Note: the PDK is modified. The flow below ran on IHP SG13G2 with a modified .lib file, in which the cells' delays, pin capacitances and power were randomly rescaled. The results are therefore not those of the original IHP SG13G2. The other PDK files (.lef, .gds, wire RC) are unchanged.

<file path="src/rtl/bits_pkg.sv">
// Shared types and constants for the bits stack-memory path.
// Used by the stack arbiter and by anything that talks to the stack SRAM.
package bits_pkg;

  localparam int SMEM_AW = 14;
  localparam int SMEM_DW = 96;

  typedef enum logic [1:0] {
    IDLE    = 2'd0,
    RD_WAIT = 2'd1,
    ACK     = 2'd2,
    REL     = 2'd3
  } arb_state_e;

  typedef struct packed {
    logic               ceb;
    logic               web;
    logic [SMEM_AW-1:0] addr;
    logic [SMEM_DW-1:0] wdata;
  } core_req_t;

  typedef struct packed {
    logic               req;
    logic               web;
    logic [SMEM_AW-1:0] addr;
    logic [SMEM_DW-1:0] wdata;
  } host_req_t;

  function automatic logic [15:0] sat_inc16(input logic [15:0] v);
    return (v == 16'hFFFF) ? v : v + 16'd1;
  endfunction

endpackage

</file>
<file path="src/rtl/bits_smem_arbiter.sv">
// Stack SRAM arbiter: core has fixed priority, host/debug port gets a forced
// single-cycle grant once it has waited MAX_WAIT contended cycles.
module bits_smem_arbiter
  import bits_pkg::*;
#(
  parameter int MAX_WAIT = 8,
  parameter int DEPTH    = 16384
) (
  input  logic               clk,
  input  logic               reset,
  input  logic               core_ceb,
  input  logic               core_web,
  input  logic [SMEM_AW-1:0] core_addr,
  input  logic [SMEM_DW-1:0] core_wdata,
  output logic [SMEM_DW-1:0] core_rdata,
  output logic               core_stall,
  input  logic               host_req,
  input  logic               host_web,
  input  logic [SMEM_AW-1:0] host_addr,
  input  logic [SMEM_DW-1:0] host_wdata,
  output logic               host_ack,
  output logic               host_err,
  output logic [SMEM_DW-1:0] host_rdata,
  output logic               smem_ceb,
  output logic               smem_web,
  output logic [SMEM_AW-1:0] smem_addr,
  output logic [SMEM_DW-1:0] smem_wdata,
  input  logic [SMEM_DW-1:0] smem_rdata,
  output logic [15:0]        stall_count
);

  localparam logic [7:0]       MAX_WAIT_L = 8'(MAX_WAIT);
  localparam logic [SMEM_AW:0] DEPTH_L    = 15'(DEPTH);

  core_req_t          core_s;
  host_req_t          host_s;
  arb_state_e         state_r;
  arb_state_e         state_nxt_s;
  logic [7:0]         wait_cnt_r;
  logic               err_r;
  logic [SMEM_DW-1:0] host_rdata_r;
  logic [15:0]        stall_count_r;
  logic               in_range_s;
  logic               pending_s;
  logic               grant_s;
  logic               reject_s;
  logic               core_stall_s;

  assign core_s = '{ceb: core_ceb, web: core_web, addr: core_addr, wdata: core_wdata};
  assign host_s = '{req: host_req, web: host_web, addr: host_addr, wdata: host_wdata};

  // Grant decision for a host request waiting in IDLE.
  always_comb begin
    in_range_s   = ({1'b0, host_s.addr} < DEPTH_L);
    pending_s    = (state_r == IDLE) && host_s.req && !reset;
    grant_s      = pending_s && in_range_s && (core_s.ceb || (wait_cnt_r == MAX_WAIT_L));
    reject_s     = pending_s && !in_range_s;
    core_stall_s = grant_s && !core_s.ceb;
  end

  // SRAM port mux; the core passes straight through unless the host holds the grant.
  always_comb begin
    smem_ceb   = 1'b1;
    smem_web   = 1'b1;
    smem_addr  = '0;
    smem_wdata = '0;
    if (reset) begin
      smem_ceb   = 1'b1;
      smem_web   = 1'b1;
      smem_addr  = '0;
      smem_wdata = '0;
    end else if (grant_s) begin
      smem_ceb   = 1'b0;
      smem_web   = host_s.web;
      smem_addr  = host_s.addr;
      smem_wdata = host_s.wdata;
    end else begin
      smem_ceb   = core_s.ceb;
      smem_web   = core_s.web;
      smem_addr  = core_s.addr;
      smem_wdata = core_s.wdata;
    end
  end

  // Host transaction sequencing.
  always_comb begin
    state_nxt_s = state_r;
    case (state_r)
      IDLE: begin
        if (grant_s) begin
          state_nxt_s = host_s.web ? RD_WAIT : ACK;
        end else if (reject_s) begin
          state_nxt_s = ACK;
        end else begin
          state_nxt_s = IDLE;
        end
      end
      RD_WAIT: state_nxt_s = ACK;
      ACK:     state_nxt_s = REL;
      REL: begin
        if (host_s.req) begin
          state_nxt_s = REL;
        end else begin
          state_nxt_s = IDLE;
        end
      end
      default: state_nxt_s = IDLE;
    endcase
  end

  // State, error flag and captured host read data.
  always_ff @(posedge clk or posedge reset) begin
    if (reset) begin
      state_r      <= IDLE;
      err_r        <= 1'b0;
      host_rdata_r <= '0;
    end else begin
      state_r <= state_nxt_s;
      if (grant_s) begin
        err_r <= 1'b0;
      end else if (reject_s) begin
        err_r <= 1'b1;
      end
      if (state_r == RD_WAIT) begin
        host_rdata_r <= smem_rdata;
      end
    end
  end

  // Contended-wait counter feeding the starvation guard.
  always_ff @(posedge clk or posedge reset) begin
    if (reset) begin
      wait_cnt_r <= 8'd0;
    end else if (!host_s.req || grant_s || reject_s) begin
      wait_cnt_r <= 8'd0;
    end else if (pending_s && !core_s.ceb && (wait_cnt_r != MAX_WAIT_L)) begin
      wait_cnt_r <= wait_cnt_r + 8'd1;
    end
  end

  // Saturating count of core stall cycles.
  always_ff @(posedge clk or posedge reset) begin
    if (reset) begin
      stall_count_r <= 16'd0;
    end else if (core_stall_s) begin
      stall_count_r <= sat_inc16(stall_count_r);
    end
  end

  assign core_rdata  = smem_rdata;
  assign core_stall  = core_stall_s;
  assign host_ack    = (state_r == ACK);
  assign host_err    = (state_r == ACK) && err_r;
  assign host_rdata  = host_rdata_r;
  assign stall_count = stall_count_r;

endmodule

</file>
<file path="config.mk">
export PLATFORM = ihp-sg13g2
export DESIGN_NAME = bits_smem_arbiter
export DESIGN_NICKNAME = d
export VERILOG_FILES = /design/src/rtl/bits_pkg.sv /design/src/rtl/bits_smem_arbiter.sv
export SDC_FILE = /design/constraint.sdc
export NUM_CORES = 1
export LEC_CHECK = 0
export BUFFER_PORTS_ARGS = -buffer_cell sg13g2_buf_4
export CELL_PAD_IN_SITES_DETAIL_PLACEMENT = 1
export CELL_PAD_IN_SITES_GLOBAL_PLACEMENT = 1
export CORE_MARGIN = 17
export CORE_UTILIZATION = 32
export CTS_BUF_LIST = sg13g2_buf_4 sg13g2_buf_8 sg13g2_buf_16
export DETAILED_ROUTE_END_ITERATION = 8
export GPL_ROUTABILITY_DRIVEN = 0
export GPL_TIMING_DRIVEN = 0
export LIB_FILES = /design/modified/sg13g2_stdcell_typ_1p20V_25C.lib
export PLACE_DENSITY = 0.89
export SYNTH_ARGS = -nofsm -noshare
export SYNTH_HDL_FRONTEND = slang
export SYNTH_SLANG_ARGS = --single-unit
</file>
<file path="constraint.sdc">
create_clock -name clk -period 5.25 [get_ports clk]
set_input_delay 0.2625 -clock clk [delete_from_list [all_inputs] [get_ports clk]]
set_output_delay 0.2625 -clock clk [all_outputs]
set_load 0.05 [all_outputs]
</file>
<file path="ihp-sg13g2_excerpts/config.mk">
# Excerpt of ihp-sg13g2/config.mk
# A value set with ?= is a default, which the design's own settings replace.
export DONT_USE_CELLS += \
sg13g2_lgcp_1 \
sg13g2_sighold \
sg13g2_slgcp_1 \
sg13g2_dfrbp_2
export IO_PLACER_V ?= Metal2
export IO_PLACER_H ?= Metal3
export CORE_MARGIN ?= 17.5
export PLACE_DENSITY ?= 0.65
export MIN_ROUTING_LAYER    ?= Metal2
export MAX_ROUTING_LAYER    ?= Metal5
</file>
<file path="ihp-sg13g2_excerpts/tech.lef">
# Excerpt of ihp-sg13g2/lef/sg13g2_tech.lef
LAYER Metal1
  TYPE ROUTING ;
  DIRECTION HORIZONTAL ;
  PITCH 0.42 ;
  WIDTH 0.16 ;
END Metal1
LAYER Metal2
  TYPE ROUTING ;
  DIRECTION VERTICAL ;
  PITCH 0.48 ;
  WIDTH 0.20 ;
END Metal2
LAYER Metal3
  TYPE ROUTING ;
  DIRECTION HORIZONTAL ;
  PITCH 0.42 ;
  WIDTH 0.20 ;
END Metal3
LAYER Metal4
  TYPE ROUTING ;
  DIRECTION VERTICAL ;
  PITCH 0.48 ;
  WIDTH 0.20 ;
END Metal4
LAYER Metal5
  TYPE ROUTING ;
  DIRECTION HORIZONTAL ;
  PITCH 0.42 ;
  WIDTH 0.20 ;
END Metal5
# Excerpt of ihp-sg13g2/lef/sg13g2_stdcell.lef
SITE CoreSite
  CLASS CORE ;
  SIZE 0.48 BY 3.78 ;
END CoreSite
</file>
<file path="ihp-sg13g2_excerpts/setRC.tcl">
# Excerpt of ihp-sg13g2/setRC.tcl
# kohm/um and pF/um, for estimates until the routed wires are extracted.
set_layer_rc -layer Metal2 -resistance 2.53519E-03 -capacitance 1.69121E-04
set_layer_rc -layer Metal3 -resistance 1.54329E-03 -capacitance 1.82832E-04
set_layer_rc -layer Metal4 -resistance 6.31424E-04 -capacitance 1.66454E-04
set_layer_rc -layer Metal5 -resistance 6.84051E-04 -capacitance 8.57431E-05
set_wire_rc -signal -resistance 2.07259E-03 -capacitance 1.73072E-04
set_wire_rc -clock -resistance 2.48603E-03 -capacitance 1.44812E-04
</file>
<file path="ihp-sg13g2_excerpts/modified/cells.lib">
/* modified .lib (not the original values) */
/* Excerpt of the modified library that the flow read. It holds, for a selection of cell families,
   the type with the most total area after synthesis (run 1). Some cells of the worst setup path
   after synthesis (run 1) are included. Delay tables are given for some arcs of that path, cut to
   the rows and columns near its slews and loads. Of an arc's conditions, only those that set its
   delay on the path are kept. The other tables are samples, cut to their first index points. Other
   cells, attributes and tables are omitted. */
/* /design/modified/sg13g2_stdcell_typ_1p20V_25C.lib (modified) */
library (sg13g2_stdcell_typ_1p20V_25C) {
  delay_model : table_lookup;
  capacitive_load_unit (1,pf);
  leakage_power_unit : "1pW";
  time_unit : "1ns";
  voltage_unit : "1V";
  nom_voltage : 1.2;
  power_lut_template (POWER_7x7ds1) {
    variable_1 : input_transition_time;
    variable_2 : total_output_net_capacitance;
  }
  lu_table_template (TIMING_DELAY_7x7ds1) {
    variable_1 : input_net_transition;
    variable_2 : total_output_net_capacitance;
  }
  power_lut_template (passive_POWER_7x1ds1) {
    variable_1 : input_transition_time;
  }
  cell (sg13g2_a21o_1) {
    area : 12.7008;
    pin (X) {
      direction : "output";
      function : "((A1*A2)+B1)";
      max_capacitance : 0.3;
      timing () {
        related_pin : "B1";
        timing_sense : positive_unate;
        timing_type : combinational;
        when : "(A1 * !A2)";
        cell_fall (TIMING_DELAY_7x7ds1) {
          index_1 ("0.0186, 0.0966");
          index_2 ("0.001, 0.0234");
          values ( \
            "0.0649009, 0.111422", \
            "0.088236, 0.135025" \
          );
        }
      }
    }
    pin (A1) {
      direction : "input";
      capacitance : 0.00250017;
    }
    pin (A2) {
      direction : "input";
      capacitance : 0.00258275;
    }
    pin (B1) {
      direction : "input";
      capacitance : 0.0024211;
    }
  }
  cell (sg13g2_a21oi_1) {
    area : 9.072;
    cell_leakage_power : 59.528;
    pin (Y) {
      direction : "output";
      function : "!((A1*A2)+B1)";
      max_capacitance : 0.3;
    }
    pin (A1) {
      direction : "input";
      capacitance : 0.00277281;
    }
    pin (A2) {
      direction : "input";
      capacitance : 0.00280553;
    }
    pin (B1) {
      direction : "input";
      capacitance : 0.00264803;
    }
  }
  cell (sg13g2_and2_1) {
    area : 9.072;
    cell_leakage_power : 103.208;
    pin (X) {
      direction : "output";
      function : "(A*B)";
      max_capacitance : 0.3;
      timing () {
        related_pin : "A";
        timing_sense : positive_unate;
        timing_type : combinational;
        cell_rise (TIMING_DELAY_7x7ds1) {
          index_1 ("0.0186, 0.0966");
          index_2 ("0.001, 0.0234, 0.039");
          values ( \
            "0.0550269, 0.112118, 0.148392", \
            "0.0817444, 0.139643, 0.175854" \
          );
        }
      }
    }
    pin (A) {
      direction : "input";
      capacitance : 0.00226288;
    }
    pin (B) {
      direction : "input";
      capacitance : 0.00225715;
    }
  }
  cell (sg13g2_buf_1) {
    area : 7.2576;
    cell_leakage_power : 88.2536;
    pin (X) {
      direction : "output";
      function : "A";
      max_capacitance : 0.3;
    }
    pin (A) {
      direction : "input";
      capacitance : 0.0026029;
    }
  }
  cell (sg13g2_buf_2) {
    area : 9.072;
    pin (X) {
      direction : "output";
      function : "A";
      max_capacitance : 0.6;
      timing () {
        related_pin : "A";
        timing_sense : positive_unate;
        timing_type : combinational;
        cell_fall (TIMING_DELAY_7x7ds1) {
          index_1 ("0.0186, 0.0966");
          index_2 ("0.001, 0.0468");
          values ( \
            "0.0702049, 0.140953", \
            "0.111928, 0.184171" \
          );
        }
      }
    }
    pin (A) {
      direction : "input";
      capacitance : 0.00301215;
    }
  }
  cell (sg13g2_dfrbpq_1) {
    area : 48.9888;
    cell_leakage_power : 280.784;
    pin (Q) {
      direction : "output";
      function : "IQ";
      max_capacitance : 0.3;
      timing () {
        related_pin : "CLK";
        timing_sense : non_unate;
        timing_type : rising_edge;
        cell_rise (TIMING_DELAY_7x7ds1) {
          index_1 ("0.0186, 0.0966");
          index_2 ("0.001, 0.0234, 0.039");
          values ( \
            "0.137555, 0.194969, 0.233087", \
            "0.170617, 0.228538, 0.266758" \
          );
        }
      }
    }
    pin (CLK) {
      direction : "input";
      capacitance : 0.00249271;
      internal_power () {
        rise_power (passive_POWER_7x1ds1) {
          index_1 ("0.0186, 0.0966, 0.174");
          values ( \
            "0.00773276, 0.00746235, 0.00748083" \
          );
        }
      }
    }
    pin (D) {
      direction : "input";
      capacitance : 0.00127766;
    }
    pin (RESET_B) {
      direction : "input";
      capacitance : 0.00457799;
    }
    ff (IQ,IQN) {
      clear : "RESET_B'";
      clocked_on : "CLK";
      next_state : "D";
    }
  }
  cell (sg13g2_inv_1) {
    area : 5.4432;
    cell_leakage_power : 36.5419;
    pin (Y) {
      direction : "output";
      function : "!(A)";
      max_capacitance : 0.3;
      timing () {
        related_pin : "A";
        timing_sense : negative_unate;
        timing_type : combinational;
        cell_rise (TIMING_DELAY_7x7ds1) {
          index_1 ("0.0186, 0.0966, 0.174");
          index_2 ("0.001, 0.0234");
          values ( \
            "0.0154235, 0.0636727", \
            "0.0298751, 0.0955342", \
            "0.0370945, 0.120773" \
          );
        }
      }
    }
    pin (A) {
      direction : "input";
      capacitance : 0.00278143;
    }
  }
  cell (sg13g2_mux2_1) {
    area : 18.144;
    cell_leakage_power : 110.853;
    pin (X) {
      direction : "output";
      function : "(!S*A0)+(S*A1)";
      max_capacitance : 0.3;
      timing () {
        related_pin : "A0";
        timing_sense : positive_unate;
        timing_type : combinational;
        cell_rise (TIMING_DELAY_7x7ds1) {
          index_1 ("0.0186, 0.0966");
          index_2 ("0.001, 0.0234");
          values ( \
            "0.0855388, 0.162", \
            "0.12399, 0.200812" \
          );
        }
      }
      internal_power () {
        related_pin : "S";
        rise_power (POWER_7x7ds1) {
          index_1 ("0.0186, 0.0966");
          index_2 ("0.001, 0.0234, 0.039");
          values ( \
            "0.010166, 0.0105923, 0.0106231", \
            "0.0100637, 0.0104683, 0.0105337" \
          );
        }
      }
    }
    pin (A0) {
      direction : "input";
      capacitance : 0.00236347;
    }
    pin (A1) {
      direction : "input";
      capacitance : 0.00245192;
    }
    pin (S) {
      direction : "input";
      capacitance : 0.00429276;
    }
  }
  cell (sg13g2_nand2_1) {
    area : 7.2576;
    cell_leakage_power : 40.6228;
    pin (Y) {
      direction : "output";
      function : "!(A*B)";
      max_capacitance : 0.3;
      internal_power () {
        related_pin : "B";
        rise_power (POWER_7x7ds1) {
          index_1 ("0.0186, 0.0966");
          index_2 ("0.001, 0.0234, 0.039");
          values ( \
            "0.00161125, 0.00173311, 0.00171273", \
            "0.00148524, 0.00162067, 0.00162496" \
          );
        }
      }
    }
    pin (A) {
      direction : "input";
      capacitance : 0.0023376;
    }
    pin (B) {
      direction : "input";
      capacitance : 0.00241228;
    }
  }
  cell (sg13g2_nand2b_1) {
    area : 9.072;
    pin (Y) {
      direction : "output";
      function : "!(!A_N*B)";
      max_capacitance : 0.3;
      timing () {
        related_pin : "A_N";
        timing_sense : positive_unate;
        timing_type : combinational;
        cell_fall (TIMING_DELAY_7x7ds1) {
          index_1 ("0.0186, 0.0966");
          index_2 ("0.001, 0.0234");
          values ( \
            "0.0426022, 0.107906", \
            "0.0645035, 0.130211" \
          );
        }
      }
    }
    pin (A_N) {
      direction : "input";
      capacitance : 0.00181617;
    }
    pin (B) {
      direction : "input";
      capacitance : 0.00245055;
    }
  }
  cell (sg13g2_nor2_1) {
    area : 7.2576;
    cell_leakage_power : 57.2172;
    pin (Y) {
      direction : "output";
      function : "!(A+B)";
      max_capacitance : 0.3;
      timing () {
        related_pin : "A";
        timing_sense : negative_unate;
        timing_type : combinational;
        cell_rise (TIMING_DELAY_7x7ds1) {
          index_1 ("0.0186, 0.0966, 0.174");
          index_2 ("0.001, 0.0234, 0.039");
          values ( \
            "0.0318804, 0.131417, 0.199649", \
            "0.0498641, 0.15507, 0.223532", \
            "0.0596357, 0.175709, 0.245044" \
          );
        }
      }
    }
    pin (A) {
      direction : "input";
      capacitance : 0.00234132;
    }
    pin (B) {
      direction : "input";
      capacitance : 0.00224768;
    }
  }
  cell (sg13g2_o21ai_1) {
    area : 9.072;
    cell_leakage_power : 83.5824;
    pin (Y) {
      direction : "output";
      function : "!((A1+A2)*B1)";
      max_capacitance : 0.3;
      timing () {
        related_pin : "A2";
        timing_sense : negative_unate;
        timing_type : combinational;
        cell_rise (TIMING_DELAY_7x7ds1) {
          index_1 ("0.0186, 0.0966");
          index_2 ("0.039, 0.0648");
          values ( \
            "0.307549, 0.476053", \
            "0.34173, 0.510346" \
          );
        }
      }
    }
    pin (A1) {
      direction : "input";
      capacitance : 0.00279839;
    }
    pin (A2) {
      direction : "input";
      capacitance : 0.0027727;
    }
    pin (B1) {
      direction : "input";
      capacitance : 0.00266399;
    }
  }
  cell (sg13g2_or3_1) {
    area : 12.7008;
    pin (X) {
      direction : "output";
      function : "(A+B+C)";
      max_capacitance : 0.3;
      timing () {
        related_pin : "C";
        timing_sense : positive_unate;
        timing_type : combinational;
        cell_fall (TIMING_DELAY_7x7ds1) {
          index_1 ("0.0186, 0.0966");
          index_2 ("0.001, 0.0234");
          values ( \
            "0.114893, 0.191107", \
            "0.144131, 0.22101" \
          );
        }
      }
    }
    pin (A) {
      direction : "input";
      capacitance : 0.00194567;
    }
    pin (B) {
      direction : "input";
      capacitance : 0.00189572;
    }
    pin (C) {
      direction : "input";
      capacitance : 0.00180231;
    }
  }
  cell (sg13g2_or4_1) {
    area : 14.5152;
    cell_leakage_power : 52.1258;
    pin (X) {
      direction : "output";
      function : "(A+B+C+D)";
      max_capacitance : 0.3;
    }
    pin (A) {
      direction : "input";
      capacitance : 0.00194089;
    }
    pin (B) {
      direction : "input";
      capacitance : 0.00187286;
    }
    pin (C) {
      direction : "input";
      capacitance : 0.00184829;
    }
    pin (D) {
      direction : "input";
      capacitance : 0.00178672;
    }
  }
  cell (sg13g2_tielo) {
    area : 7.2576;
    cell_leakage_power : 44.543;
    pin (L_LO) {
      direction : "output";
      function : "0";
    }
  }
  cell (sg13g2_xnor2_1) {
    area : 14.5152;
    cell_leakage_power : 95.4358;
    pin (Y) {
      direction : "output";
      function : "!(A^B)";
      max_capacitance : 0.3;
      timing () {
        related_pin : "A";
        timing_sense : non_unate;
        timing_type : combinational;
        cell_rise (TIMING_DELAY_7x7ds1) {
          index_1 ("0.0186, 0.0966");
          index_2 ("0.001, 0.0234");
          values ( \
            "0.0380773, 0.13049", \
            "0.0573565, 0.153008" \
          );
        }
      }
    }
    pin (A) {
      direction : "input";
      capacitance : 0.0062964;
    }
    pin (B) {
      direction : "input";
      capacitance : 0.00569891;
    }
  }
}
</file>
The following results are with the modified .lib, not the original.
Word level (Yosys, flattened, before mapping)
Index checks and enable logic that the tools add are counted.
{"block": "word_totals", "word_cells": 44, "out_inout_bits": 323, "regBits": 123, "input_bits": 322}
{"block": "classes", "n_reduce_logical": 15, "add_sub_neg": 2, "n_bitwise": 1, "n_eq_ne": 6, "muxes": 15}
{"cell": "96-bit 2-to-1 mux", "count": 2}
{"cell": "14-bit 2-to-1 mux", "count": 2}
{"cell": "16-bit by 1-bit adder with 16-bit output, second input constant", "count": 1}
{"cell": "16-bit equality test, second input constant", "count": 1}
{"cell": "8-bit 2-to-1 mux", "count": 2}
{"cell": "8-bit by 1-bit adder with 8-bit output, second input constant", "count": 1}
{"cell": "8-bit by 4-bit equality test with 1-bit output, second input constant", "count": 1}
{"cell": "8-bit by 4-bit inequality test with 1-bit output, second input constant", "count": 1}
{"cell": "2-bit case mux with 4 select lines", "count": 1}
{"cell": "1-bit logical AND", "count": 7}
{"cell": "2-bit 2-to-1 mux", "count": 3}
{"cell": "1-bit 2-to-1 mux", "count": 5}
{"cell": "2-bit equality test, second input constant", "count": 2}
{"cell": "1-bit zero test", "count": 3}
{"cell": "2-bit by 1-bit equality test with 1-bit output, second input constant", "count": 1}
{"cell": "2-bit zero test", "count": 1}
{"cell": "1-bit logical OR", "count": 2}
{"cell": "2-bit AND reduction", "count": 1}
{"cell": "2-bit nonzero test", "count": 1}
{"cell": "1-bit inverter", "count": 1}

Logic depth before layout (Yosys ltp)
Gate-level depths: netlist (run 1).
{"block": "depth", "ltp_word": 7, "depth_mapped": 10, "mapped_depth_nobuf": 5}

Worst setup path before layout (run 1)
OpenSTA, ideal clock, no wires.
{"block": "synth_timing", "path_kind": "input to output", "from": "input reset", "to": "output smem_web", "setup_slack_ps": 3686, "t_arrival_ps": 1301, "n_path_buf": 4, "path_stages": 8, "required_time_ps": 4988, "path_cell_list": "buf_8 -> nand2b_1 -> or3_1 -> buf_4 -> a21o_1 -> buf_4 -> buf_2 -> o21ai_1"}
{"block": "synth_via", "elab_chain_len": 5}
{"element": "from (decl)", "line": "bits_smem_arbiter.sv:10", "source": "input logic reset,"}
{"element": "1-bit zero test (no source line)"}
{"element": "1-bit logical AND", "line": "bits_smem_arbiter.sv:55", "source": "pending_s = (state_r == IDLE) && host_s.req && !reset;"}
{"element": "1-bit logical AND", "line": "bits_smem_arbiter.sv:56", "source": "grant_s = pending_s && in_range_s && (core_s.ceb || (wait_cnt_r == MAX_WAIT_L));"}
{"element": "1-bit 2-to-1 mux", "line": "bits_smem_arbiter.sv:72", "source": "end else if (grant_s) begin"}
{"element": "1-bit 2-to-1 mux (*)", "line": "bits_smem_arbiter.sv:67", "source": "if (reset) begin"}
{"element": "to (decl)", "line": "bits_smem_arbiter.sv:25", "source": "output logic smem_web,"}
Mark *: on every way between the ends. The rest lies on a longest branch, timed or not.

Final worst setup path (run 1)
{"block": "layout_timing", "from": "input host_req", "to": "output smem_wdata[91]"}
{"block": "layout_via", "elab_chain_len": 5}
{"element": "from (decl)", "line": "bits_smem_arbiter.sv:17", "source": "input logic host_req,"}
{"element": "1-bit logical AND (2 in a row)", "line": "bits_smem_arbiter.sv:55"}
{"element": "1-bit logical AND", "line": "bits_smem_arbiter.sv:56"}
{"element": "96-bit 2-to-1 mux", "line": "bits_smem_arbiter.sv:72"}
{"element": "96-bit 2-to-1 mux", "line": "bits_smem_arbiter.sv:67"}
{"element": "to (decl)", "line": "bits_smem_arbiter.sv:27", "source": "output logic [SMEM_DW-1:0] smem_wdata,"}
No other way between the ends.

The excerpt's cells in the synthesized netlist (run 1)
{"lib_cell": "dfrbpq_1", "count": 122, "total_area_um2": 5976.6}
{"lib_cell": "mux2_1", "count": 97, "total_area_um2": 1760.0}
{"lib_cell": "nand2_1", "count": 228, "total_area_um2": 1654.7}
{"lib_cell": "a21oi_1", "count": 112, "total_area_um2": 1016.1}
{"lib_cell": "buf_1", "count": 116, "total_area_um2": 841.9}
{"lib_cell": "xnor2_1", "count": 17, "total_area_um2": 246.8}
{"lib_cell": "buf_2", "count": 15, "total_area_um2": 136.1}
{"lib_cell": "nor2_1", "count": 11, "total_area_um2": 79.8}
{"lib_cell": "o21ai_1", "count": 6, "total_area_um2": 54.4}
{"lib_cell": "inv_1", "count": 9, "total_area_um2": 49.0}
{"lib_cell": "and2_1", "count": 5, "total_area_um2": 45.4}
{"lib_cell": "or4_1", "count": 2, "total_area_um2": 29.0}
{"lib_cell": "nand2b_1", "count": 3, "total_area_um2": 27.2}
{"lib_cell": "a21o_1", "count": 1, "total_area_um2": 12.7}
{"lib_cell": "or3_1", "count": 1, "total_area_um2": 12.7}
{"lib_cell": "tielo", "count": 1, "total_area_um2": 7.3}
{"lib_cell": "other types (13)", "count": 58, "total_area_um2": 878.1}
{"lib_cell": "all cells", "count": 804, "total_area_um2": 12827.8}

Cell delays on the worst setup path before layout (run 1)
OpenSTA, ideal clock, no wires.
{"block": "synth_path_start", "path_kind": "input to output", "input_arrival_ns": 0.2625}
{"lib_cell": "buf_8", "arc": "A->X", "edges": "fall->fall", "input_slew_ns": 0.0000, "fanout": 6, "load_pF": 0.0146, "cell_delay_ns": 0.0678, "out_arrival_ns": 0.3303}
{"lib_cell": "nand2b_1", "arc": "A_N->Y", "edges": "fall->fall", "input_slew_ns": 0.0236, "fanout": 3, "load_pF": 0.0057, "cell_delay_ns": 0.0578, "out_arrival_ns": 0.3881}
{"lib_cell": "or3_1", "arc": "C->X", "edges": "fall->fall", "input_slew_ns": 0.0328, "fanout": 1, "load_pF": 0.0041, "cell_delay_ns": 0.1307, "out_arrival_ns": 0.5187}
{"lib_cell": "buf_4", "arc": "A->X", "edges": "fall->fall", "input_slew_ns": 0.0383, "fanout": 7, "load_pF": 0.0231, "cell_delay_ns": 0.1004, "out_arrival_ns": 0.6191}
{"lib_cell": "a21o_1", "arc": "B1->X", "edges": "fall->fall", "input_slew_ns": 0.0380, "fanout": 1, "load_pF": 0.0041, "cell_delay_ns": 0.0771, "out_arrival_ns": 0.6962}
{"lib_cell": "buf_4", "arc": "A->X", "edges": "fall->fall", "input_slew_ns": 0.0226, "fanout": 6, "load_pF": 0.0245, "cell_delay_ns": 0.0928, "out_arrival_ns": 0.7890}
{"lib_cell": "buf_2", "arc": "A->X", "edges": "fall->fall", "input_slew_ns": 0.0386, "fanout": 10, "load_pF": 0.0238, "cell_delay_ns": 0.1163, "out_arrival_ns": 0.9053}
{"lib_cell": "o21ai_1", "arc": "A2->Y", "edges": "fall->rise", "input_slew_ns": 0.0565, "fanout": 1, "load_pF": 0.0500, "cell_delay_ns": 0.3960, "out_arrival_ns": 1.3013}
{"block": "synth_capture", "t_arrival_ns": 1.3013, "required_time_ns": 4.9875, "setup_slack_ns": 3.6862}

The following results are with the modified .lib, not the original.
==> flow_summary_export.csv, run 1 <==
group,metric,value,unit
logic_synthesis,ys_types,29,
floorplanning,die-area,0.0549,sq mm
global_route,grt_use_total,0.151,
clock_tree,ctsLongestPathBuffers,3,
sta,min_period,2.87,ns
clock_tree,insertion_delay,0.47,ns
worst_setup_path,cp_common_cell,"buf_4",
floorplanning,fp.dieH,234,um
cells_and_area,design_area,0.0250,sq mm
pwr,power,4.57,mW
status,violations,"fanout limit",
logic_synthesis,synthCells,804,
route,wl_metal4,4030,um
sta,fin_ws,2.38,ns
clock_tree,root_buffer,"buf_8",
pwr,p_sw,1.96,mW
global_route,grt_pass1_vias,9348,
pwr,irDropWorstVdd,0.00528,V
global_route,grt_pass1_wl,89100,um
route,viasPerCell,5.91,
worst_setup_path,cp.required,4.99,ns
cells_and_area,antennaDiodeCount,0,
worst_setup_path,rrSetupSlack,3.45,ns
sta,slew_viol_final,0,
run,max-cap-violations,0,
clock_tree,cts_sinks,122,
route,remaining_drc_errors,0,
cells_and_area,final-instance-count-excl-fill,1622,
worst_setup_path,path_max_fanout,8,
sta,fmax,349,MHz
floorplanning,initial_core_util,0.327,
route,route.metal3.wl,28300,um
floorplanning,taps,0,
worst_setup_path,cp-start-kind,"input pin",
global_route,grt_max_degree,17,
sta,hold_violations,0,
place,post-place-ws,2.94,ns
worst_setup_path,critPathKind,"input pin to output port",
pwr,power.leakage,749,nW
worst_setup_path,worst_ep_arrival_time,2.60,ns
logic_synthesis,ys.warnings.count,1,
worst_setup_path,setup.worst_path.end_class,"output port",
worst_hold_path,hp-class,"input pin to register",
pwr,p_per_area,183,mW/mm^2
logic_synthesis,yosysSeqAreaShare,0.466,
sta,timing.setup.tns,0,ns
floorplanning,coreArea,0.0392,sq mm
worst_setup_path,critPathSlowestCell,"dlygate4sd3_1",
clock_tree,cts_tree,"built",
global_route,grt-ovfl-total,0,
route,drt_iter0_drc,753,
cells_and_area,nets,1940,
clock_tree,clkTransAtPathRegs,0.03,ns
route,finalWirelength,71800,um
clock_tree,h-tree-depth,5,
floorplanning,io_pins,645,
logic_synthesis,syn-num-nets,1126,
worst_setup_path,max_stage_delay,0.47,ns
status,status,"finished, violations left",
pwr,seqPwrFrac,0.316,
sta,slew_headroom,0.798,
floorplanning,row_count,52,
global_route,antenna_found_initial,0,
pwr,combPwrFrac,0.456,
pwr,pwr-share-clk,0.228,
route,wire_per_inst,44.3,um
pwr,p_sw_frac,0.428,
place,place_inst,1516,
place,port-buffer-count,642,
place,placed_cell_area,0.0227,sq mm
clock_tree,numCtsBuffers,49,
cells_and_area,area_delta_synth_final,95.1,%
logic_synthesis,ys_ff_latch,122,
route,routed-via-count,9579,
floorplanning,die_x,234,um
place,hpwl,53000,um
sta,timing.final.crit_share,0.546,
sta,rsz0062_at_grt,"no",
sta,setup_violations,0,
worst_setup_path,cpLargestDelayFamily,"buffers and inverters",
logic_synthesis,avgSynthCellArea,16.0,sq um
clock_tree,cts_setup_buffers,0,
route,wl_metal2,39500,um
sta,clock_skew,0.0240,ns
route,postRouteAntennaNets,0,
sta,tightest_slew,0.507,ns
worst_setup_path,crit_buf_inv,9,
sta,drv_fanout,1,
worst_setup_path,worstPathCellList,"dlygate4sd3_1 -> buf_4 -> nand2b_1 -> or3_1 -> buf_4 -> a21o_1 -> buf_4 -> buf_8 -> buf_1 -> buf_8 -> buf_1 -> nand2_1 -> a21oi_1 -> buf_4",
cells_and_area,drive_gt1_frac,0.449,
logic_synthesis,syn_area,0.0128,sq mm
route,detail_route.first_pass.iterations,5,
pwr,internal_power,2.61,mW
repair_timing:
action / 4_1_cts / 5_1_grt
resized for setup: 0 / 0
hold buffers: 5 / 46
hold endpoints to repair: 6 / 46
cell type report:
class / count / area (sq um)
Timing Repair Buffer: 763 / 10700
Sequential cell: 122 / 5980
Multi-Input combinational cell: 520 / 5350
Fill cell: 2498 / 14200
Buffer: 152 / 1450
Clock inverter: 6 / 32.7
Inverter: 9 / 49.0
Clock buffer: 49 / 1500
Tie cell: 1 / 7.26
sequential cells by signal, indices dropped and copies added (netlist names):
name and flops:
wait_cnt_r 8, host_rdata 96, state_r 2, stall_count 16
layer usage:
layer	track usage	up-vias	part of all wire
Metal1	-	4312	-
Metal2	0.394	4869	0.55
Metal3	0.225	396	0.39
Metal4	0.00507	2	0.056
Metal5	0	-	0.00022
cells in the final DEF, fill, tap and decap left out, drive strengths merged:
cell / count
nand2b: 3
a22oi: 1
nand3b: 1
buf: 913
mux2: 97
nor4: 2
nor2: 11
a21o: 1
and2: 5
a21oi: 113
dfrbpq: 122
tielo: 1
nand3: 7
dlygate4sd3: 51
xnor2: 17
o21ai: 6
and3: 1
nand4: 13
xor2: 3
nand2: 228
nor3: 2
or4: 2
or3: 1
nor2b: 3
and4: 3
inv: 15
final timing paths:
path | from | end | cells past startpoint
max in group asynchronous | reset | wait_cnt_r[5] | 8
worst min-delay path | smem_rdata[9] | host_rdata[9] | 2
worst min register to register | stall_count[1] | stall_count[1] | 1
min in group asynchronous | reset | host_rdata[80] | 5
worst max register to register | state_r[0] | host_rdata[37] | 7
worst max-delay path | host_req | smem_wdata[91] | 14
worst reg2reg max path, stage by stage (launching register included):
cell and delay, ns:
dfrbpq_1 0.22, nor2b_1 0.10, buf_2 0.16, buf_2 0.14, buf_1 0.25, buf_2 0.22, buf_1 0.32, mux2_1 0.30
cell usage after synthesis, drive strengths merged:
cell type / n / area share
or3: 1 / 0.00099
nor2b: 3 / 0.0021
a21o: 1 / 0.00099
nand4: 13 / 0.011
nand2b: 3 / 0.0021
nand3: 7 / 0.0050
dfrbpq: 122 / 0.47
nor2: 11 / 0.0062
buf: 152 / 0.11
and3: 1 / 0.00099
or4: 2 / 0.0023
xnor2: 17 / 0.019
o21ai: 6 / 0.0042
inv: 9 / 0.0038
xor2: 3 / 0.0034
and2: 5 / 0.0035
nand3b: 1 / 0.00099
and4: 3 / 0.0034
mux2: 97 / 0.14
a21oi: 113 / 0.080
nor3: 2 / 0.0014
nand2: 228 / 0.13
nor4: 2 / 0.0017
tielo: 1 / 0.00057
a22oi: 1 / 0.00085
per-stage QoR:
stage	hold slack, ns	util
3_3_place_gp	0.240	0.564
6_report	0.0203	0.638
3_5_place_dp	0.246	0.577
4_1_cts	0.000112	0.618
2_1_floorplan	0.244	-
5_1_grt	0.00258	0.638
power groups by stage:
stage | Sequential (mW) | Combinational, mW | Clock (mW)
5_1_grt | 1.47 | 2.15 | 1.09
6_report | 1.44 | 2.08 | 1.04
3_3_place_gp | 1.39 | 1.93 | 0
3_5_place_dp | 1.40 | 1.98 | 0
2_1_floorplan | 1.95 | 0.639 | 0
4_1_cts | 1.42 | 2.03 | 1.01
cell families after synthesis:
group / share of synthesized area
and+or+nand+nor: 0.171
muxes: 0.137
xor gates and xnor gates: 0.0226
buffers and inverters: 0.117
AOI/OAI and AO/OA: 0.0864
DFF: 0.466
other: 0.000566
No activity file was read; power rests on OpenSTA's default activity.
==> run 2, diff against run 1 <==
--- a/config.mk
+++ b/config.mk
@@ -9,13 +9,13 @@
 export CELL_PAD_IN_SITES_DETAIL_PLACEMENT = 1
 export CELL_PAD_IN_SITES_GLOBAL_PLACEMENT = 1
 export CORE_MARGIN = 17
-export CORE_UTILIZATION = 32
+export CORE_UTILIZATION = 27
 export CTS_BUF_LIST = sg13g2_buf_4 sg13g2_buf_8 sg13g2_buf_16
 export DETAILED_ROUTE_END_ITERATION = 8
 export GPL_ROUTABILITY_DRIVEN = 0
 export GPL_TIMING_DRIVEN = 0
 export LIB_FILES = /design/modified/sg13g2_stdcell_typ_1p20V_25C.lib
-export PLACE_DENSITY = 0.89
+export PLACE_DENSITY = 0.8
 export SYNTH_ARGS = -nofsm -noshare
 export SYNTH_HDL_FRONTEND = slang
 export SYNTH_SLANG_ARGS = --single-unit
==> constraint.sdc (replaced) <==
create_clock -name clk -period 2.5 [get_ports clk]
set_input_delay 0.125 -clock clk [delete_from_list [all_inputs] [get_ports clk]]
set_output_delay 0.125 -clock clk [all_outputs]
set_load 0.05 [all_outputs]
The following results are with the modified .lib, not the original.
==> run 2 against run 1 <==
The run still ends with fanout limit unresolved. Worst setup slack got worse by 2.2 ns. Global-route usage fell by 1.3 points. Highest routed layer is now Metal4. Largest power group unchanged. Clock-buffer cell count did not move. Cell area rose by 3.2%.
==> flow_summary_export.csv, run 2 (synthesized netlist as in run 1, its figures left out) <==
group,metric,value,unit
sta,min_period,2.32,ns
global_route,grt_pass1_vias,9775,
route,routed-via-count,9291,
worst_setup_path,max_stage_delay,0.44,ns
cells_and_area,finish.utilization,0.551,
place,hpwl,53100,um
sta,clock_skew,0.0253,ns
sta,slew_headroom,0.840,
clock_tree,clkTransAtPathRegs,0.03,ns
sta,timing.final.crit_share,0.928,
route,remaining_drc_errors,0,
cells_and_area,filler_cell_count,3098,
cells_and_area,largest_register_ff_count,96,
place,port-buffer-count,642,
sta,drv_fanout,1,
route,postRouteAntennaNets,0,
floorplanning,initial_core_util,0.274,
route,wire_per_inst,41.6,um
worst_hold_path,min_path_cells,6,
sta,fmax,431,MHz
clock_tree,h-tree-depth,5,
route,detail_route.first_pass.iterations,5,
worst_setup_path,path_max_fanout,8,
worst_setup_path,worstPathCellList,"dlygate4sd3_1 -> buf_8 -> nand2b_1 -> or3_1 -> buf_4 -> a21o_1 -> buf_4 -> buf_8 -> buf_2 -> buf_8 -> buf_1 -> nand2_1 -> a21oi_1 -> buf_4",
global_route,antenna_found_initial,2,
worst_setup_path,critPathKind,"input pin to output port",
sta,setup_violations,0,
worst_setup_path,worst_ep_arrival_time,2.19,ns
cells_and_area,nets,1989,
sta,rsz0062_at_grt,"no",
worst_setup_path,r2r-start,"state_r[0]",
pwr,irDropWorstVdd,0.00817,V
sta,slew_viol_final,0,
clock_tree,cts_sinks,122,
floorplanning,io_pins,645,
sta,hold_violations,0,
clock_tree,root_buffer,"buf_8",
worst_setup_path,worstSetupStartpoint,"reset",
worst_setup_path,cp.required,2.38,ns
global_route,grt_pass1_wl,93000,um
clock_tree,ctsLongestPathBuffers,3,
floorplanning,die-area,0.0635,sq mm
floorplanning,die_x,252,um
worst_hold_path,hp-class,"input pin to register",
clock_tree,insertion_delay,0.48,ns
run,max-cap-violations,0,
sta,fin_ws,0.181,ns
worst_hold_path,hp-start,"core_ceb",
clock_tree,cts_tree,"built",
status,status,"finished, violations left",
route,drt_iter0_drc,556,
global_route,grt_max_degree,17,
cells_and_area,area_delta_synth_final,101,%
status,violations,"fanout limit",
pwr,power.leakage,1080,nW
sta,tightest_slew,0.400,ns
route,finalWirelength,69500,um
global_route,grt_use_total,0.139,
cells_and_area,final_common_cell,"buf_4",
worst_setup_path,worst-r2r-cell-count,7,
route,viasPerCell,5.56,
floorplanning,row_count,57,
worst_setup_path,critPathSlowestCell,"dlygate4sd3_1",
cells_and_area,layout_common_cells,"buf_4 (645), nand2_1 (228), buf_1 (184)",
worst_setup_path,cp-start-kind,"input pin",
worst_setup_path,setup.worst_path.end_class,"output port",
floorplanning,fp.dieH,252,um
pwr,p_per_area,370,mW/mm^2
cells_and_area,antennaDiodeCount,0,
sta,whs,0.0914,ns
clock_tree,cts_setup_buffers,0,
floorplanning,coreArea,0.0468,sq mm
clock_tree,numCtsBuffers,49,
place,post-place-ws,0.435,ns
floorplanning,taps,0,
global_route,grt-ovfl-total,0,
place,placed_cell_area,0.0227,sq mm
cells_and_area,drive_gt1_frac,0.437,
cells_and_area,design_area,0.0258,sq mm
## run 2: final cells by class
type,instances,area (sq um),share of cell area
repair buffers,812,11500,0.444
flip-flops and latches,122,5980,0.231
multi-input cells,520,5350,0.207
clock buffers,49,1500,0.0582
plain buffers,152,1450,0.0560
inverters,9,49.0,0.00190
clock inverters,6,32.7,0.00126
tie cells,1,7.26,0.000281
## run 2: where the power goes
group | internal (mW) | switching, mW
sequential | 2.62 | 0.371
combinational | 1.61 | 2.77
clock | 1.28 | 0.895
## run 2: path summary, 6_finish.rpt
path | endpoint | slack (ns)
hold reg to reg | stall_count[10] | 0.25
min in group asynchronous | state_r[0] | 1.01
setup / recovery | smem_wdata[91] | 0.18
setup reg to reg | host_rdata[10] | 0.56
max in group asynchronous | host_rdata[57] | 0.57
hold / removal | stall_count[6] | 0.09
## run 2: metal layers
| metal | global-route usage | vias up | wire (um) |
|---|---|---|---|
| Metal1 | - | 4418 | - |
| Metal2 | 0.367 | 4612 | 38900 |
| Metal3 | 0.196 | 261 | 27700 |
| Metal4 | 0.00947 | 0 | 2840 |
| Metal5 | 0 | - | 0 |
## run 2: repair_timing
action                                 CTS  global route
resized for setup                        2             0
hold buffers                           100             0
setup endpoints to repair                5             0
endpoints found under the hold margin  106             0
## run 2: worst max-delay path: cells and delay by family
kind	cells	cell delay, ns
buffers and inverters	9	1.69
and+or+nand+nor	3	0.22
AOI/OAI and AO/OA	2	0.16
## run 2: per-stage QoR
| step | setup TNS, ns | cells | power [mW] |
|---|---|---|---|
| finish | 0 | 1671 | 9.55 |
| global route | 0 | 1671 | 9.90 |
| CTS | 0 | 1671 | 9.34 |
| detailed placement | 0 | 1516 | 7.11 |
| global placement | -29.88 | 1446 | 6.99 |
| floorplan | 0 | 804 | 5.44 |
==> run 3, diff against run 2 <==
--- a/config.mk
+++ b/config.mk
@@ -5,6 +5,7 @@
 export SDC_FILE = /design/constraint.sdc
 export NUM_CORES = 1
 export LEC_CHECK = 0
+export ABC_AREA = 1
 export BUFFER_PORTS_ARGS = -buffer_cell sg13g2_buf_4
 export CELL_PAD_IN_SITES_DETAIL_PLACEMENT = 1
 export CELL_PAD_IN_SITES_GLOBAL_PLACEMENT = 1
@@ -15,7 +16,7 @@
 export GPL_ROUTABILITY_DRIVEN = 0
 export GPL_TIMING_DRIVEN = 0
 export LIB_FILES = /design/modified/sg13g2_stdcell_typ_1p20V_25C.lib
-export PLACE_DENSITY = 0.8
+export PLACE_DENSITY = 0.81
 export SYNTH_ARGS = -nofsm -noshare
 export SYNTH_HDL_FRONTEND = slang
 export SYNTH_SLANG_ARGS = --single-unit
The following results are with the modified .lib, not the original.
==> run 3 against run 2 <==
The flow still finishes with violations (fanout limit). Register-to-register slack improved by 0.22 ns. Global-route usage is 0.19 points higher. Sequential share of layout area is essentially flat. Combinational power grew 4%. Worst hold slack better by 0.16 ns. Critical endpoint is now smem_wdata[94].
==> flow_summary_export.csv, run 3 <==
group,metric,value,unit
cells_and_area,drive_gt1_frac,0.426,
cells_and_area,area_delta_synth_final,102,%
route,route.metal3.wl,28300,um
sta,hold_violations,0,
sta,slew_headroom,0.878,
route,viasPerCell,5.40,
clock_tree,insertion_delay,0.46,ns
route,wl_metal4,2770,um
logic_synthesis,yosys-top-cells-count,"inv_1 (137), buf_1 (130), dfrbpq_1 (122)",
status,status,"finished, violations left",
global_route,grt-ovfl-total,0,
worst_setup_path,critPathKind,"input pin to output port",
pwr,irDropWorstVdd,0.00516,V
route,routed-via-count,9319,
global_route,grt_pass1_wl,95800,um
cells_and_area,final_common_cell,"buf_4",
sta,timing.final.crit_share,0.941,
worst_setup_path,cp.required,2.38,ns
sta,min_period,2.35,ns
pwr,combPwrFrac,0.468,
pwr,seqPwrFrac,0.312,
clock_tree,clkTransAtPathRegs,0.03,ns
sta,tightest_slew,0.307,ns
place,port-buffer-count,643,
floorplanning,die-area,0.0635,sq mm
pwr,pwr-share-clk,0.221,
status,violations,"fanout limit",
pwr,p_sw,4.09,mW
route,wl_metal2,38100,um
worst_setup_path,setup.worst_path.end_class,"output port",
logic_synthesis,synth_top_area_cell,"dfrbpq_1",
pwr,p_sw_frac,0.421,
place,place_inst,1571,
sta,fmax,425,MHz
global_route,antenna_found_initial,0,
route,wire_per_inst,40.0,um
place,hpwl,53500,um
cells_and_area,final-instance-count-excl-fill,1727,
global_route,grt_max_degree,17,
route,top_layer_used,"Metal5",
clock_tree,numCtsBuffers,49,
logic_synthesis,yosysSeqAreaShare,0.466,
logic_synthesis,synthCells,857,
sta,drv_fanout,1,
worst_setup_path,worst_ep_arrival_time,2.23,ns
route,remaining_drc_errors,0,
cells_and_area,layout_common_cells,"buf_4 (645), buf_1 (198), inv_1 (143)",
pwr,internal_power,5.62,mW
pwr,power.leakage,1080,nW
pwr,p_per_area,375,mW/mm^2
sta,rsz0062_at_grt,"no",
logic_synthesis,avgSynthCellArea,15.0,sq um
run,max-cap-violations,0,
route,detail_route.first_pass.iterations,4,
worst_setup_path,critPathSlowestCell,"dlygate4sd3_1",
logic_synthesis,synth_area_leaders,"dfrbpq_1 (47%), mux2_1 (14%), a21oi_1 (8.5%)",
floorplanning,coreArea,0.0468,sq mm
floorplanning,row_count,57,
clock_tree,cts_sinks,122,
worst_setup_path,worstPathCellList,"dlygate4sd3_1 -> buf_4 -> inv_1 -> nor4_2 -> nand2_1 -> buf_4 -> buf_2 -> buf_1 -> buf_1 -> buf_1 -> a21oi_1 -> buf_4",
worst_setup_path,cpLargestDelayFamily,"buffers and inverters",
logic_synthesis,ys.flop_type,"dfrbpq_1",
logic_synthesis,ys_types,31,
clock_tree,root_buffer,"buf_8",
worst_setup_path,worst-r2r-cell-count,8,
sta,clock_skew,0.0110,ns
worst_setup_path,path_max_fanout,8,
route,postRouteAntennaNets,0,
route,drt_iter0_drc,580,
logic_synthesis,syn_area,0.0128,sq mm
clock_tree,h-tree-depth,5,
clock_tree,ctsLongestPathBuffers,3,
floorplanning,fp.dieH,252,um
sta,setup_violations,0,
cells_and_area,antennaDiodeCount,0,
floorplanning,die_x,252,um
sta,timing.setup.tns,0,ns
floorplanning,io_pins,645,
floorplanning,taps,0,
global_route,grt_pass1_vias,9964,
logic_synthesis,syn-num-nets,1179,
sta,slew_viol_final,0,
worst_setup_path,crit_buf_inv,9,
cells_and_area,nets,2045,
worst_hold_path,hp-class,"register to register",
clock_tree,cts_setup_buffers,0,
worst_setup_path,cp_num_cells,12,
logic_synthesis,yosysTopAreaCellShare,0.466,
global_route,grt_use_total,0.140,
logic_synthesis,ys_ff_latch,122,
cells_and_area,filler_cell_count,3111,
logic_synthesis,ys.warnings.count,1,
worst_setup_path,cp-start-kind,"input pin",
cells_and_area,largest_register_ff_count,96,
worst_hold_path,min_path_cells,2,
logic_synthesis,synthMostInstantiatedCell,"inv_1",
route,finalWirelength,69100,um
clock_tree,cts_tree,"built",
floorplanning,initial_core_util,0.274,
worst_setup_path,max_stage_delay,0.45,ns
-- run 3: final cells by class --
| class | instances | area [sq um] | share of cell area |
|---|---|---|---|
| Buffer | 149 | 1170 | 0.0453 |
| Clock buffer | 49 | 1500 | 0.0581 |
| Clock inverter | 6 | 32.7 | 0.00126 |
| Inverter | 140 | 767 | 0.0297 |
| Multi-Input combinational cell | 445 | 4920 | 0.190 |
| Sequential cell | 122 | 5980 | 0.231 |
| Tie cell | 1 | 7.26 | 0.000280 |
| Timing Repair Buffer | 815 | 11500 | 0.444 |
-- run 3: worst min-delay path, stage by stage, from the launching register on --
cell      delay [ns]
dfrbpq_1        0.15
inv_1           0.03
a21oi_1         0.04
-- run 3: worst paths after layout --
| path | startpoint | to | slack [ns] |
|---|---|---|---|
| hold reg to reg | wait_cnt_r[6] | wait_cnt_r[6] | 0.25 |
| min in group asynchronous | reset | stall_count[15] | 0.90 |
| hold / removal | wait_cnt_r[6] | wait_cnt_r[6] | 0.25 |
| setup reg to reg | state_r[1] | host_rdata[6] | 0.78 |
| max in group asynchronous | reset | host_rdata[18] | 0.64 |
| setup / recovery | host_req | smem_wdata[94] | 0.15 |
-- run 3: cell families after synthesis --
family / after synthesis / synth area share
compound gates: 233 / 0.165
xor+xnor: 5 / 0.00565
buf+inv: 289 / 0.151
flops: 122 / 0.466
mux: 96 / 0.136
other cells: 1 / 0.000565
simple gates: 111 / 0.0763
-- run 3: metrics by stage --
stage / hold slack, ns / power, mW / worst slack, ns / utilization / instance area [sq um]
after global routing: 0.236 / 10.1 / 0.00644 / 0.552 / 25900
after floorplan: 0.198 / 5.62 / 0.658 / - / 12800
after global placement: 0.232 / 7.19 / 0.180 / 0.473 / 22200
after detailed placement: 0.239 / 7.32 / 0.552 / 0.484 / 22700
after CTS: 0.249 / 9.58 / 0.0853 / 0.552 / 25900
final: 0.247 / 9.71 / 0.148 / 0.552 / 25900
-- run 3: power by group through the flow --
| stage | clock [mW] | combinational (mW) | sequential [mW] |
|---|---|---|---|
| floorplan | 0 | 1.44 | 4.18 |
| global placement | 0 | 4.24 | 2.95 |
| detailed placement | 0 | 4.34 | 2.97 |
| CTS | 2.12 | 4.48 | 2.98 |
| global route | 2.26 | 4.74 | 3.08 |
| finish | 2.14 | 4.54 | 3.03 |
-- run 3: metal layers --
metal   up-vias  track usage
Metal5        -            0
Metal3      196        0.202
Metal4        4      0.00719
Metal2     4571        0.373
Metal1     4548            -
-- run 3: what timing repair did --
item,in CTS,in global routing
hold buffers,101,0
hold endpoints to repair,117,0
endpoints found under the setup margin,0,12
gates resized for setup,0,2
